File: src/rtl/motor_ramp_ctrl.sv
// Soft-start/soft-stop sequencer for the Motor_PWM duty input: ramps duty one
// step per RAMP_DIV clocks toward a commanded target, with emergency stop.
module motor_ramp_ctrl #(
  parameter int DUTY_W   = 4,
  parameter int RAMP_DIV = 1000
) (
  input  logic              clk,
  input  logic              rst_n,
  input  logic              cmd_valid,
  output logic              cmd_ready,
  input  logic [DUTY_W-1:0] cmd_speed,
  input  logic              estop,
  output logic [DUTY_W-1:0] duty,
  output logic              motor_en,
  output logic              at_target,
  output logic [7:0]        state_led
);

  localparam int PS_W = (RAMP_DIV > 1) ? $clog2(RAMP_DIV) : 1;
  localparam logic [PS_W-1:0] PS_LAST = PS_W'(RAMP_DIV - 1);

  typedef enum logic [3:0] {
    IDLE      = 4'b0001,
    RAMP_UP   = 4'b0010,
    RAMP_DOWN = 4'b0100,
    HOLD      = 4'b1000,
    ESTOP     = 4'b1111
  } state_t;

  state_t            state;
  logic [DUTY_W-1:0] target;
  logic [PS_W-1:0]   prescaler;
  logic [DUTY_W-1:0] duty_up;
  logic [DUTY_W-1:0] duty_dn;
  logic              step;
  logic              idle_or_hold;

  assign duty_up      = duty + DUTY_W'(1);
  assign duty_dn      = duty - DUTY_W'(1);
  assign step         = (prescaler == PS_LAST);
  assign idle_or_hold = (state == IDLE) || (state == HOLD);

  always_ff @(posedge clk or negedge rst_n) begin
    if (!rst_n) begin
      state     <= IDLE;
      duty      <= '0;
      target    <= '0;
      prescaler <= '0;
    end else if (estop) begin
      // estop outranks both command acceptance and ramp steps
      state     <= ESTOP;
      duty      <= '0;
      target    <= '0;
      prescaler <= '0;
    end else begin
      case (state)
        IDLE, HOLD: begin
          if (cmd_valid) begin
            target    <= cmd_speed;
            prescaler <= '0;
            if (cmd_speed > duty)
              state <= RAMP_UP;
            else if (cmd_speed < duty)
              state <= RAMP_DOWN;
            else
              state <= (cmd_speed != '0) ? HOLD : IDLE;
          end
        end
        RAMP_UP: begin
          if (step) begin
            prescaler <= '0;
            duty      <= duty_up;
            if (duty_up == target)
              state <= HOLD;
          end else begin
            prescaler <= prescaler + PS_W'(1);
          end
        end
        RAMP_DOWN: begin
          if (step) begin
            prescaler <= '0;
            duty      <= duty_dn;
            if (duty_dn == target)
              state <= (target != '0) ? HOLD : IDLE;
          end else begin
            prescaler <= prescaler + PS_W'(1);
          end
        end
        ESTOP: begin
          state     <= IDLE;
          prescaler <= '0;
        end
        default: begin
          state     <= IDLE;
          duty      <= '0;
          target    <= '0;
          prescaler <= '0;
        end
      endcase
    end
  end

  // Outputs depend only on registered state, so estop reaches cmd_ready
  // through the ESTOP state on the edge that samples it.
  assign cmd_ready = idle_or_hold;
  assign at_target = idle_or_hold;
  assign motor_en  = (duty != '0) && (state != ESTOP);
  assign state_led = {4'(duty), 4'(state)};

endmodule

File: config.mk
export PLATFORM = asap7
export DESIGN_NAME = motor_ramp_ctrl
export DESIGN_NICKNAME = d
export VERILOG_FILES = /design/src/rtl/motor_ramp_ctrl.sv
export SDC_FILE = /design/constraint.sdc
export NUM_CORES = 1
export LEC_CHECK = 0
export ABC_AREA = 1
export BUFFER_PORTS_ARGS = -buffer_cell BUFx2_ASAP7_75t_R
export CAP_MARGIN = 10
export CORE_UTILIZATION = 25
export CORNER = TC
export DETAILED_ROUTE_END_ITERATION = 8
export PLACE_DENSITY = 0.44
export SYNTH_ARGS = -nofsm -noshare
export SYNTH_HDL_FRONTEND = slang
export SYNTH_SLANG_ARGS = --single-unit
File: constraint.sdc
# times in ps, capacitances in fF
create_clock -name clk -period 410 [get_ports clk]
set_clock_uncertainty 15 [all_clocks]
set_input_delay 20.5 -clock clk [delete_from_list [all_inputs] [get_ports clk]]
set_output_delay 20.5 -clock clk [all_outputs]
set_load 2 [all_outputs]
# Yosys cells after proc, flatten, opt, wreduce, memory -nomap -nowiden
# Cells that the tools add are included.
[classes]
add_sub_neg = 3
n_mul = 0
n_div = 0
n_lt_le_gt_ge = 2
eq_ne = 16
shift = 0
muxes = 22
n_bitwise = 0
reduce_logical = 12
[ops]
columns = ["operator", "n"]
rows = [
  ["$mux W4", 15],
  ["$mux W10", 3],
  ["$pmux W4 S3", 2],
  ["$pmux W10 S2", 1],
  ["$ne A3 B3 Y1 const B", 5],
  ["$reduce_bool A4 Y1", 3],
  ["$add A10 B1 Y10 const B", 1],
  ["$eq A10 B10 Y1 const B", 1],
  ["$eq A4 B4 Y1", 2],
  ["$eq A4 B4 Y1 const B", 2],
  ["$pmux W4 S2", 1],
  ["$reduce_or A3 Y1", 2],
  ["$reduce_and A5 Y1", 1],
  ["$add A4 B1 Y4 const B", 1],
  ["$eq A4 B1 Y1 const B", 1],
  ["$eq A4 B2 Y1 const B", 1],
  ["$eq A4 B3 Y1 const B", 1],
  ["$gt A4 B4 Y1", 1],
  ["$lt A4 B4 Y1", 1],
  ["$ne A2 B1 Y1 const B", 2],
  ["$ne A4 B4 Y1 const B", 1],
  ["$reduce_or A2 Y1", 2],
  ["$sub A4 B1 Y4 const B", 1],
  ["$reduce_and A3 Y1", 1],
  ["other kinds (3)", 3],
]
[word_totals]
reg_bits = 22
latchBits = 0
ramBits = 0
rom_bits = 0
in_bits = 8
output_inout_bits = 15
wordCells = 59
n_memories = 0

# Longest topological paths before layout
# Gate-level depths: netlist of the first run.
[depth]
word_depth = 7
depth_mapped = 11
mapped_depth_nobuf = 10

# Worst setup path before layout of the first run
# Ideal clock, no wire load.
[synth_path]
path_kind = "register to register"
from = "register duty[0]"
to = "register state[3]"
setup_ps = 21.6
arrival_ps = 272.1
required_time_ps = 373.4
setup_slack_ps = 101.3
stages_incl_launch_ff = 11
n_path_buf = 0
period_less_slack_ps = 308.7
cell_sequence = "DFFASRHQNx1 NOR2x1 NAND2x1 NAND2x1 AOI21x1 NOR2x1 OAI21x1 INVx2 OAI21x1 NOR2x1 NOR2x1"
[synth_via]
elab_chain_cells = 6
word_cells_on_any_way = 14
classes_between = "2 x add/sub; 2 x order compare; 4 x eq/ne; 5 x mux; 1 x reduce/logical"
[synth_lines]
columns = ["item", "line_no", "source"]
rows = [
  ["from (decl)", "13", "output logic [DUTY_W-1:0] duty,"],
  ["from (signal assigned)", "72", "duty <= duty_up;"],
  ["from (signal assigned)", "82", "duty <= duty_dn;"],
  ["$lt A4 B4 Y1", "63", "else if (cmd_speed < duty)"],
  ["$mux W4", "63", ""],
  ["$mux W4", "61", "if (cmd_speed > duty)"],
  ["$mux W4", "58", "if (cmd_valid) begin"],
  ["$pmux W4 S3", "56", "case (state)"],
  ["$mux W4", "49", "end else if (estop) begin"],
  ["to (signal assigned)", "66", "state <= (cmd_speed != '0) ? HOLD : IDLE;"],
  ["to (signal assigned)", "84", "state <= (target != '0) ? HOLD : IDLE;"],
  ["to (decl)", "30", "state_t state;"],
]
# Parallel ways exist; a longest one is shown, timed or not. The select of a mux whose other input is x is not followed.
# A chain may end at the register's enable or synchronous reset.

# Final worst setup path of the first run
[layout_path]
from = "register duty[0]"
to = "register state[0]"
# Same word-level chain as after synthesis.

==> results of run 1 <==
power by group:
part | total (mW) | switching (mW) | internal (mW)
Sequential | 0.0451 | 0.00326 | 0.0418
Combinational | 0.0421 | 0.0266 | 0.0155
Clock | 0.0366 | 0.0222 | 0.0144
repair_timing:
action	4_1_cts	5_1_grt
hold buffers	7	0
endpoints found under the hold margin	26	0
setup endpoints to repair	0	0
layout make-up:
class | instances | share of cell area, %
Clock buffer | 3 | 0.9005
Sequential cell | 22 | 24.53
Inverter | 43 | 6.046
Tie cell | 22 | 2.830
Timing Repair Buffer | 34 | 7.504
Multi-Input combinational cell | 155 | 51.29
Clock inverter | 1 | 0.2144
Tap cell | 78 | 6.690
placed cells by master (no fill, tap or decap), drive strengths merged:
cell type	synthesis	layout
INV	43	44
BUF	12	37
NOR2	28	28
NAND2	27	27
DFFASRHQN	22	22
TIEHI	1	22
OAI21	15	15
AOI21	12	12
OA21	12	12
AO21	8	8
NOR3	7	7
AND3	7	7
AOI211	6	6
XOR2	6	6
AND2	5	5
NAND3	4	4
AOI22	4	4
AO32	4	4
OR4	3	3
AND4	2	2
OAI22	2	2
XNOR2	1	1
OR2	1	1
OR3	1	1
cells by family (layout without fill, tap and decap cells):
kind of cell | Yosys count | count (layout) | synth area share [%]
buf+inv | 55 | 81 | 11.54
compound gates | 63 | 63 | 25.57
simple gates | 85 | 85 | 30.27
flops | 22 | 22 | 28.57
xor+xnor | 7 | 7 | 3.896
other cells | 1 | 22 | 0.1499
per-layer routing:
layer | wire (um) | vias up
M7 | 0 | -
M6 | 0 | 0
M5 | 14 | 0
M4 | 18 | 16
M3 | 300 | 58
M2 | 270 | 1149
M1 | - | 822
sequential cells by signal, summed over array words and instances, names as in the netlist:
register,cells
state,4
prescaler,10
target,4
duty,4
worst max-delay path, stage by stage (launching register included):
cell and delay [ps]:
DFFASRHQNx1_ASAP7_75t_R 67, BUFx3_ASAP7_75t_R 41, AND2x2_ASAP7_75t_R 38, OAI21x1_ASAP7_75t_R 16, AOI21x1_ASAP7_75t_R 16, OAI21x1_ASAP7_75t_R 10
OAI21x1_ASAP7_75t_R 26, NAND3x1_ASAP7_75t_R 39, NOR2x1_ASAP7_75t_R 24, NOR2x1_ASAP7_75t_R 14
metrics by stage:
stage	setup slack, ps	area (um2)
after detailed placement	82.96	33.11
after CTS	84.16	34.00
after floorplan	101.3	30.11
after global placement	84.96	33.11
after global routing	70.73	34.00
final	83.62	34.00
worst paths after layout:
kind	endpoint	slack (ps)	depth (start not counted)
setup / recovery	state[0]	84	9
hold / removal	target[0]	2	4
setup reg to reg	state[0]	84	9
hold reg to reg	prescaler[8]	43	1
max in group asynchronous	state[0]	318	4
min in group asynchronous	prescaler[8]	8	4
==> insert_results.sql, run 1 <==
INSERT INTO impl_metrics (metric_group, metric, value, unit) VALUES
('critical_path', 'crit_arrival', '350', 'ps'),
('cells_and_area', 'multi_input_area', '17.44', 'um2'),
('routing', 'routed_wl', '603', 'um'),
('critical_path', 'timing.critical_path.to_type', 'flop', ''),
('clocking', 'clock_slew_at_the_register_clock_pins_of_the_worst_setup_and_hold_paths', '27', 'ps'),
('cells_and_area', 'fillers', '573', ''),
('cells_and_area', 'num_antenna_cells', '0', ''),
('pwr', 'p_total', '123.8', 'uW'),
('critical_path', 'timing.setup.critical_path_class', 'reg2reg', ''),
('cells_and_area', 'nets', '289', ''),
('sta', 'worst_hold_margin', '1.578', 'ps'),
('clocking', 'root_buffer', 'BUFx4_ASAP7_75t_R', ''),
('critical_path', 'cp-start-kind', 'flop', ''),
('global_route', 'globalRoutem2Util', '11.08', '%'),
('routing', 'first_pass_iters', '3', ''),
('synth', 'syn_area', '29.19', 'um2'),
('pwr', 'power_density', '3640', 'nW/um2'),
('global_route', 'first_global_vias', '1977', ''),
('cells_and_area', 'sequential_cell_area', '8.340', 'um2'),
('sta', 'fmax', '3064', 'MHz'),
('sta', 'period_minus_slack', '326.4', 'ps'),
('synth', 'netlist.top_cell.by_area', 'DFFASRHQNx1_ASAP7_75t_R', ''),
('place', 'placed_cells', '347', ''),
('synth', 'synth_seq_area_share', '28.57', '%'),
('cells_and_area', 'area_growth_syn_to_layout', '16.48', '%'),
('synth', 'count_of_state_elements_after_synthesis', '22', ''),
('global_route', 'm4_usage', '0.8016', '%'),
('die', 'die_y', '12.81', 'um'),
('global_route', 'top_usage_layer', 'M2', ''),
('global_route', 'global_route_wire_length_before_repair', '989', 'um'),
('clocking', 'cts.path.max_buffers', '2', ''),
('run', 'maxCapViolations', '0', ''),
('synth', 'synth_top_cell_area_share', '28.57', '%'),
('global_route', 'gr-total-overflow', '0', ''),
('synth', 'yosysUniqueCellTypes', '34', ''),
('place', 'final_weighted_congestion_in_routability_driven_placement', '0.5485', ''),
('clocking', 'cts-buffers-inserted', '3', ''),
('die', 'floorplan.die_area', '164.0', 'um2'),
('cells_and_area', 'post_layout_nonfiller_instances', '358', ''),
('sta', 'grt_setup_unrepaired', 'no', ''),
('critical_path', 'maximum_fanout_along_the_worst_path', '11', ''),
('outcome', 'result_of_the_run', 'complete, no violations', ''),
('cells_and_area', 'final_layout_size_suffix_gt1_share', '27.86', '%'),
('clocking', 'cts_resized', '0', ''),
('pwr', 'p_leak', '25.69', 'nW'),
('sta', 'setup-tns-final', '0', 'ps'),
('die', 'core-area', '113.2', 'um2'),
('global_route', 'grt_start_max_net_pins', '23', ''),
('cells_and_area', 'final_core_util', '30.05', '%'),
('die', 'floorplan.initialDensity', '25.80', '%'),
('global_route', 'grt.total_usage', '4.671', '%'),
('sta', 'min_period_over_period', '79.60', '%'),
('synth', 'syn_area_per_cell', '0.1253', 'um2'),
('routing', 'drcViolationCount', '0', ''),
('synth', 'syn-instance-count', '233', ''),
('routing', 'drt_first_iter_violations', '39', ''),
('synth', 'postSynth.asyncResetShare', '100.0', '%'),
('pwr', 'ir_worst_vdd', '1.341', 'mV'),
('sta', 'tightest_slew', '104.7', 'ps'),
('synth', 'synth.top_cells.by_count', '35 x INVx1_ASAP7_75t_R, 27 x NOR2x1_ASAP7_75t_R, 24 x NAND2x1_ASAP7_75t_R, 22 x DFFASRHQNx1_ASAP7_75t_R, 15 x OAI21x1_ASAP7_75t_R', ''),
('clocking', 'tritoncts', 'built', ''),
('worst_hold_path', 'hp-start', 'cmd_speed[0]', ''),
('synth', 'primary_flip_flop_cell_chosen_by_synthesis_mapping', 'DFFASRHQNx1_ASAP7_75t_R', ''),
('critical_path', 'cp_data_required_time', '434', 'ps'),
('routing', 'via_count', '2045', ''),
('place', 'numPortBuffers', '22', ''),
('die', 'horizontal_die_dimension', '12.81', 'um'),
('clocking', 'clock_latency_at_the_later_pin_of_the_worst_skew_pair', '54', 'ps'),
('synth', 'synth.top_cells.by_area', 'DFFASRHQNx1_ASAP7_75t_R 29%, NOR2x1_ASAP7_75t_R 8.1%, NAND2x1_ASAP7_75t_R 7.2%, OAI21x1_ASAP7_75t_R 6.0%, INVx1_ASAP7_75t_R 5.2%', ''),
('worst_hold_path', 'worstHoldPathType', 'in2reg', ''),
('sta', 'hold_viol_final', '0', '');
Note: power is estimated with default switching activity, not from simulation.
==> run 2: changes to the inputs <==
Settings changed: ABC_AREA 1 to 0.
Clock period 410 ps to 340 ps, I/O delays scaled along.
==> insert_results.sql, run 2 <==
INSERT INTO impl_metrics (metric_group, metric, value, unit) VALUES
('sta', 'setup-tns-final', '0', 'ps'),
('die', 'core-area', '102.0', 'um2'),
('synth', 'syn_area_per_cell', '0.1269', 'um2'),
('global_route', 'gr-usage-m3', '9.453', '%'),
('cells_and_area', 'final_layout_size_suffix_gt1_share', '42.65', '%'),
('worst_hold_path', 'worstHoldPathType', 'in2async', ''),
('synth', 'synth.top_cells.by_count', '22 x DFFASRHQNx1_ASAP7_75t_R, 22 x INVx1_ASAP7_75t_R, 21 x AND3x1_ASAP7_75t_R, 17 x OR3x1_ASAP7_75t_R, 14 x OA21x2_ASAP7_75t_R', ''),
('global_route', 'globalRoutem2Util', '11.64', '%'),
('die', 'floorplan.initialDensity', '25.75', '%'),
('sta', 'worst_hold_margin', '1.694', 'ps'),
('synth', 'syn_area', '26.26', 'um2'),
('routing', 'drcViolationCount', '0', ''),
('place', 'placed_cells', '332', ''),
('cells_and_area', 'post_layout_nonfiller_instances', '346', ''),
('synth', 'synth.top_cells.by_area', 'DFFASRHQNx1_ASAP7_75t_R 32%, AND3x1_ASAP7_75t_R 7.0%, OR3x1_ASAP7_75t_R 5.7%, OA21x2_ASAP7_75t_R 5.4%, XOR2x2_ASAP7_75t_R 4.3%', ''),
('clocking', 'clock_latency_at_the_later_pin_of_the_worst_skew_pair', '50', 'ps'),
('routing', 'routed_wl', '582', 'um'),
('synth', 'yosysUniqueCellTypes', '38', ''),
('routing', 'route.antenna.remaining_nets', '0', ''),
('pwr', 'ir_worst_vdd', '1.335', 'mV'),
('routing', 'first_pass_iters', '3', ''),
('run', 'maxCapViolations', '0', ''),
('routing', 'via_count', '2097', ''),
('die', 'horizontal_die_dimension', '12.25', 'um'),
('place', 'final_weighted_congestion_in_routability_driven_placement', '0.5160', ''),
('cells_and_area', 'most-common-layout-cells', '34 x BUFx2_ASAP7_75t_R, 22 x DFFASRHQNx1_ASAP7_75t_R, 22 x TIEHIx1_ASAP7_75t_R', ''),
('clocking', 'cts-buffers-inserted', '3', ''),
('critical_path', 'cp-start-kind', 'flop', ''),
('global_route', 'global_route_wire_length_before_repair', '937', 'um'),
('synth', 'postSynth.asyncResetShare', '100.0', '%'),
('critical_path', 'cpMostUsedCell', 'OA211x2_ASAP7_75t_R', ''),
('synth', 'primary_flip_flop_cell_chosen_by_synthesis_mapping', 'DFFASRHQNx1_ASAP7_75t_R', ''),
('clocking', 'cts.path.max_buffers', '2', ''),
('cells_and_area', 'area_growth_syn_to_layout', '24.65', '%'),
('critical_path', 'timing.critical_path.slowest_cell_delay', '66', 'ps'),
('synth', 'count_of_state_elements_after_synthesis', '22', ''),
('synth', 'ys_warn_count', '1', ''),
('routing', 'viasPerCell', '6.061', ''),
('routing', 'post_detailed_route_wirelength_per_cell', '1.682', 'um'),
('cells_and_area', 'num_antenna_cells', '0', ''),
('global_route', 'grt_start_max_net_pins', '23', ''),
('cells_and_area', 'final_common_cell', 'BUFx2_ASAP7_75t_R', ''),
('clocking', 'htree_num_levels', '1', ''),
('global_route', 'grt.total_usage', '4.861', '%'),
('sta', 'period_minus_slack', '335.9', 'ps'),
('die', 'fp_rows', '37', ''),
('sta', 'tightest_slew', '108.7', 'ps'),
('synth', 'netlist.top_cell.by_area', 'DFFASRHQNx1_ASAP7_75t_R', ''),
('pwr', 'power_density', '4628', 'nW/um2'),
('critical_path', 'timing.critical_path.to_type', 'flop', ''),
('die', 'floorplan.die_area', '150.0', 'um2'),
('routing', 'drt_first_iter_violations', '70', ''),
('global_route', 'first_global_vias', '1919', ''),
('critical_path', 'timing.critical_path.cells', 'BUFx6f -> INVx4 -> OR4x2 -> AO32x1 -> OA211x2 -> OA211x2 -> AO21x1 -> AND2x4', ''),
('clocking', 'tritoncts', 'built', ''),
('sta', 'setup_violations', '0', ''),
('critical_path', 'maximum_fanout_along_the_worst_path', '9', ''),
('synth', 'synth_top_cell_area_share', '31.76', '%'),
('die', 'die_y', '12.25', 'um'),
('clocking', 'clkSinkCount', '22', ''),
('die', 'design.portCount', '23', ''),
('sta', 'maxSlewViolCount', '0', ''),
('sta', 'fmax', '2977', 'MHz'),
('place', 'hpwl', '446.1', 'um'),
('cells_and_area', 'final_core_util', '32.10', '%'),
('sta', 'min_period_over_period', '98.80', '%'),
('outcome', 'result_of_the_run', 'complete, no violations', ''),
('sta', 'hold_viol_final', '0', ''),
('sta', 'worst_slew_margin_relative_to_its_limit', '66.05', '%'),
('clocking', 'root_buffer', 'BUFx2_ASAP7_75t_R', ''),
('cells_and_area', 'nets', '281', ''),
('critical_path', 'r2r_cells', '8', ''),
('critical_path', 'cp_data_required_time', '373', 'ps'),
('synth', 'synth_seq_area_share', '31.76', '%'),
('place', 'numPortBuffers', '22', ''),
('pwr', 'p_leak', '28.32', 'nW'),
('global_route', 'top_usage_layer', 'M2', ''),
('clocking', 'clock_slew_at_the_register_clock_pins_of_the_worst_setup_and_hold_paths', '42', 'ps'),
('sta', 'grt_setup_unrepaired', 'yes', ''),
('critical_path', 'crit_arrival', '369', 'ps'),
('cells_and_area', 'largest-register', 'prescaler', ''),
('cells_and_area', 'largest_register_ff_count', '10', ''),
('critical_path', 'timing.setup.critical_path_class', 'reg2reg', ''),
('global_route', 'm4_usage', '1.310', '%'),
('critical_path', 'timing.critical_path.slowest_stage_cell', 'DFFASRHQNx1_ASAP7_75t_R', ''),
('global_route', 'gr-total-overflow', '0', ''),
('synth', 'syn-instance-count', '207', '');
==> run 2: cell types whose count changed after synthesis, sizes merged, moves of 8 or more <==
cell and delta:
AND3 +14, AND4 +8, AOI21 -10, INV -17, NAND2 -22, NOR2 -17
OAI21 -12, OR3 +16
==> run 2: logic make-up after synthesis <==
| logic type | synth area share (%) |
|---|---|
| flops | 31.76 |
| simple gates | 29.59 |
| compound gates | 20.21 |
| other cells | 0.1666 |
| fa+ha+maj | 1.499 |
| xor+xnor | 6.718 |
| buf+inv | 10.05 |
==> run 2: worst paths after layout <==
check                              from      endpoint  slack (ps)
hold reg to reg            prescaler[9]  prescaler[9]          57
setup reg to reg               state[3]       duty[0]           4
max in group asynchronous         rst_n      state[0]         245
min in group clk           cmd_speed[0]     target[0]           7
hold / removal                    rst_n  prescaler[0]           2
setup / recovery               state[3]       duty[0]           4
==> run 2: final cells by class <==
cell class	instances	area, um2
well taps	74	2.158
flip-flops and latches	22	8.340
tie cells	22	0.9623
fillers	524	69.23
multi-input cells	144	15.24
clock buffers	4	0.3937
inverters	26	1.254
repair buffers	54	4.389
==> run 2: worst max-delay path: cells and delay by family, from the launching register on <==
kind | cells | cell delay, ps
AND/OR/NAND/NOR | 2 | 65
buffers and inverters | 2 | 34
AO/OA/AOI/OAI | 4 | 151
flip-flops | 1 | 66
==> run 2: per-stage QoR <==
stage          area (um2)  worst slack (ps)  total power, mW
2_1_floorplan       27.18             5.514          0.09533
3_3_place_gp        31.58             11.87           0.1075
3_5_place_dp        31.58             5.926           0.1071
4_1_cts             32.64             1.044           0.1521
5_1_grt             32.73          -0.08255           0.1581
6_report            32.73             4.097           0.1515
==> run 2: per-layer routing <==
metal / share of wire, % / wire, um
M6: 0 / 0
M4: 5.3 / 31
M7: 0 / 0
M5: 1.9 / 11
M3: 48 / 280
M2: 44 / 257
==> run 2: power breakdown <==
group	internal [mW]	switching, mW	leakage [nW]
sequential	0.0486	0.00238	3.30
combinational	0.0268	0.0299	24.6
clock	0.0190	0.0247	0.443
total	0.0944	0.0570	28.3
==> run 2: what timing repair did <==
action	CTS	global route
setup buffers	0	1
pin swaps	0	1
endpoints found under the hold margin	28	0
resized for setup	1	0
hold buffers	9	0
cloned	0	0
endpoints found under the setup margin	1	3
==> run 3: changes to the inputs <==
==> constraint.sdc (replaced) <==
# times in ps, capacitances in fF
create_clock -name clk -period 320 [get_ports clk]
set_clock_uncertainty 15 [all_clocks]
set_input_delay 16 -clock clk [delete_from_list [all_inputs] [get_ports clk]]
set_output_delay 16 -clock clk [all_outputs]
set_load 0.5 [all_outputs]
==> insert_results.sql, run 3 (synthesized netlist as in run 2, its figures left out) <==
INSERT INTO impl_metrics (metric_group, metric, value, unit) VALUES
('critical_path', 'maximum_fanout_along_the_worst_path', '6', ''),
('die', 'floorplan.initialDensity', '25.75', '%'),
('die', 'floorplan.die_area', '150.0', 'um2'),
('cells_and_area', 'multi_input_area', '15.54', 'um2'),
('sta', 'hold_viol_final', '0', ''),
('critical_path', 'cp-start-kind', 'flop', ''),
('global_route', 'm4_usage', '1.123', '%'),
('die', 'core-area', '102.0', 'um2'),
('clocking', 'cts-buffers-inserted', '3', ''),
('critical_path', 'crit-reg2reg-launch', 'state[3]', ''),
('critical_path', 'r2r_cells', '8', ''),
('global_route', 'gr-total-overflow', '0', ''),
('routing', 'via_count', '2159', ''),
('routing', 'drt_first_iter_violations', '53', ''),
('critical_path', 'timing.critical_path.to_type', 'flop', ''),
('sta', 'setup-tns-final', '-13.29', 'ps'),
('cells_and_area', 'nets', '299', ''),
('cells_and_area', 'most-common-layout-cells', '38 x BUFx3_ASAP7_75t_R, 33 x BUFx2_ASAP7_75t_R, 22 x DFFASRHQNx1_ASAP7_75t_R, 22 x TIEHIx1_ASAP7_75t_R, 21 x AND3x1_ASAP7_75t_R', ''),
('clocking', 'clock_slew_at_the_register_clock_pins_of_the_worst_setup_and_hold_paths', '44', 'ps'),
('sta', 'worst_slew_margin_relative_to_its_limit', '68.08', '%'),
('global_route', 'gr-usage-m3', '9.820', '%'),
('clocking', 'cts.path.max_buffers', '2', ''),
('routing', 'routed-wl-m4', '33', 'um'),
('cells_and_area', 'sequential_cell_area', '8.340', 'um2'),
('global_route', 'global_route_wire_length_before_repair', '980', 'um'),
('critical_path', 'cp_top_family', 'compound AO/OA/AOI/OAI gates', ''),
('clocking', 'clkSinkCount', '22', ''),
('pwr', 'p_leak', '32.11', 'nW'),
('global_route', 'globalRoutem2Util', '12.41', '%'),
('critical_path', 'reg2reg_slack', '-6', 'ps'),
('place', 'numPortBuffers', '22', ''),
('routing', 'drcViolationCount', '0', ''),
('critical_path', 'cp.buffers_inverters', '2', ''),
('routing', 'route.layer.m2.wl', '268', 'um'),
('sta', 'period_minus_slack', '325.8', 'ps'),
('routing', 'route.antenna.remaining_nets', '0', ''),
('pwr', 'power_density', '4762', 'nW/um2'),
('worst_hold_path', 'worstHoldPathType', 'in2async', ''),
('clocking', 'root_buffer', 'BUFx2_ASAP7_75t_R', ''),
('run', 'maxCapViolations', '0', ''),
('cells_and_area', 'fillers', '508', ''),
('critical_path', 'cp.depth', '8', ''),
('routing', 'm3_wirelength', '290', 'um'),
('critical_path', 'cp_data_required_time', '353', 'ps'),
('routing', 'routed_wl', '605', 'um'),
('sta', 'fmax', '3069', 'MHz'),
('outcome', 'violations_in_the_final_reports', 'negative setup slack', ''),
('critical_path', 'crit_arrival', '359', 'ps'),
('routing', 'first_pass_iters', '4', ''),
('place', 'final_weighted_congestion_in_routability_driven_placement', '0.5285', ''),
('die', 'design.portCount', '23', ''),
('critical_path', 'r2r-end', 'duty[0]', ''),
('clocking', 'tritoncts', 'built', ''),
('cells_and_area', 'num_antenna_cells', '0', ''),
('sta', 'min_period_over_period', '101.8', '%'),
('critical_path', 'timing.setup.critical_path_class', 'reg2reg', ''),
('place', 'hpwl', '458.9', 'um'),
('place', 'pre_cts_slack', '-3.066', 'ps'),
('sta', 'maxSlewViolCount', '0', ''),
('critical_path', 'timing.critical_path.slowest_cell_delay', '66', 'ps'),
('pwr', 'p_total', '165.5', 'uW'),
('global_route', 'first_global_vias', '2041', ''),
('global_route', 'grt_start_max_net_pins', '23', ''),
('routing', 'viasPerCell', '5.931', ''),
('clocking', 'htree_num_levels', '1', ''),
('clocking', 'clock_latency_at_the_later_pin_of_the_worst_skew_pair', '51', 'ps'),
('sta', 'final.setup.worst_slack', '-5.829', 'ps'),
('die', 'horizontal_die_dimension', '12.25', 'um'),
('cells_and_area', 'final_layout_size_suffix_gt1_share', '48.97', '%'),
('cells_and_area', 'largest-register', 'prescaler', ''),
('routing', 'post_detailed_route_wirelength_per_cell', '1.662', 'um'),
('critical_path', 'timing.critical_path.cells', 'BUFx6f -> INVx4 -> OR4x2 -> AO32x1 -> OA211x2 -> OA211x2 -> AO21x1 -> AND2x4', ''),
('cells_and_area', 'final_common_cell', 'BUFx3_ASAP7_75t_R', ''),
('die', 'die_y', '12.25', 'um'),
('cells_and_area', 'largest_register_ff_count', '10', ''),
('cells_and_area', 'area_growth_syn_to_layout', '32.37', '%'),
('critical_path', 'cp-endpoint', 'duty[0]', ''),
('sta', 'grt_setup_unrepaired', 'yes', ''),
('outcome', 'result_of_the_run', 'finished with violations', ''),
('critical_path', 'critical_path.startpoint', 'state[3]', ''),
('pwr', 'ir_worst_vdd', '1.347', 'mV'),
('global_route', 'top_usage_layer', 'M2', ''),
('critical_path', 'timing.critical_path.slowest_stage_cell', 'DFFASRHQNx1_ASAP7_75t_R', ''),
('critical_path', 'cpMostUsedCell', 'OA211x2_ASAP7_75t_R', ''),
('die', 'fp_rows', '37', ''),
('sta', 'setup_violations', '3', ''),
('global_route', 'grt.total_usage', '5.058', '%'),
('sta', 'tightest_slew', '102.1', 'ps');
==> run 3: cell types whose count changed in the layout (fill, tap and decap cells not counted), sizes merged <==
| cell | previous run | this run |
|---|---|---|
| BUF | 58 | 76 |
==> run 3: cell type report <==
cell class              count  area share (%)
flip-flops and latches     22           23.99
well taps                  74           6.208
clock buffers               4           1.133
inverters                  26           3.733
multi-input cells         144           44.71
repair buffers             72           17.45
tie cells                  22           2.768
==> run 3: through the flow <==
stage	utilization [%]	cell area, um2	hold WS (ps)	std cells
after global placement	32.05	32.67	20.93	343
after detailed placement	32.05	32.67	20.57	343
after global routing	34.09	34.76	3.206	364
after floorplan	-	27.25	-25.67	228
after CTS	33.38	34.03	2.374	359
final	34.09	34.76	1.354	364
==> run 3: repair_timing <==
item | CTS | global route
endpoints found under the hold margin | 29 | 0
setup endpoints to repair | 9 | 13
setup buffers | 4 | 5
pin swaps | 7 | 15
gates resized for setup | 2 | 7
hold buffers | 8 | 0
gates cloned | 0 | 0
==> run 3: worst min path at each step <==
stage,endpoint,slack [ps],depth (start not counted)
4_1_cts,duty[2],2,3
3_3_place_gp,prescaler[0],21,1
2_1_floorplan,state[0],-26,0
5_1_grt,target[0],3,4
6_report,prescaler[0],1,4
3_5_place_dp,prescaler[0],21,1
==> run 3: worst register-to-register path, delay by kind of cell (launching register included) <==
family	cells	stage delay (ps)
simple gates	2	62
buf+inv	2	31
flops	1	66
compound gates	4	149
==> run 3: routing by layer <==
layer  share of wire, %  up-vias
M1                    -      871
M2                   44     1185
M3                   48       90
M4                  5.5       13
M5                  2.0        0
M6                    0        0
M7                    0        -
==> run 3: where the power goes <==
part / internal (mW) / total (mW) / switching, mW
clock network: 0.0202 / 0.0469 / 0.0267
registers: 0.0516 / 0.0543 / 0.00267
logic: 0.0327 / 0.0643 / 0.0316
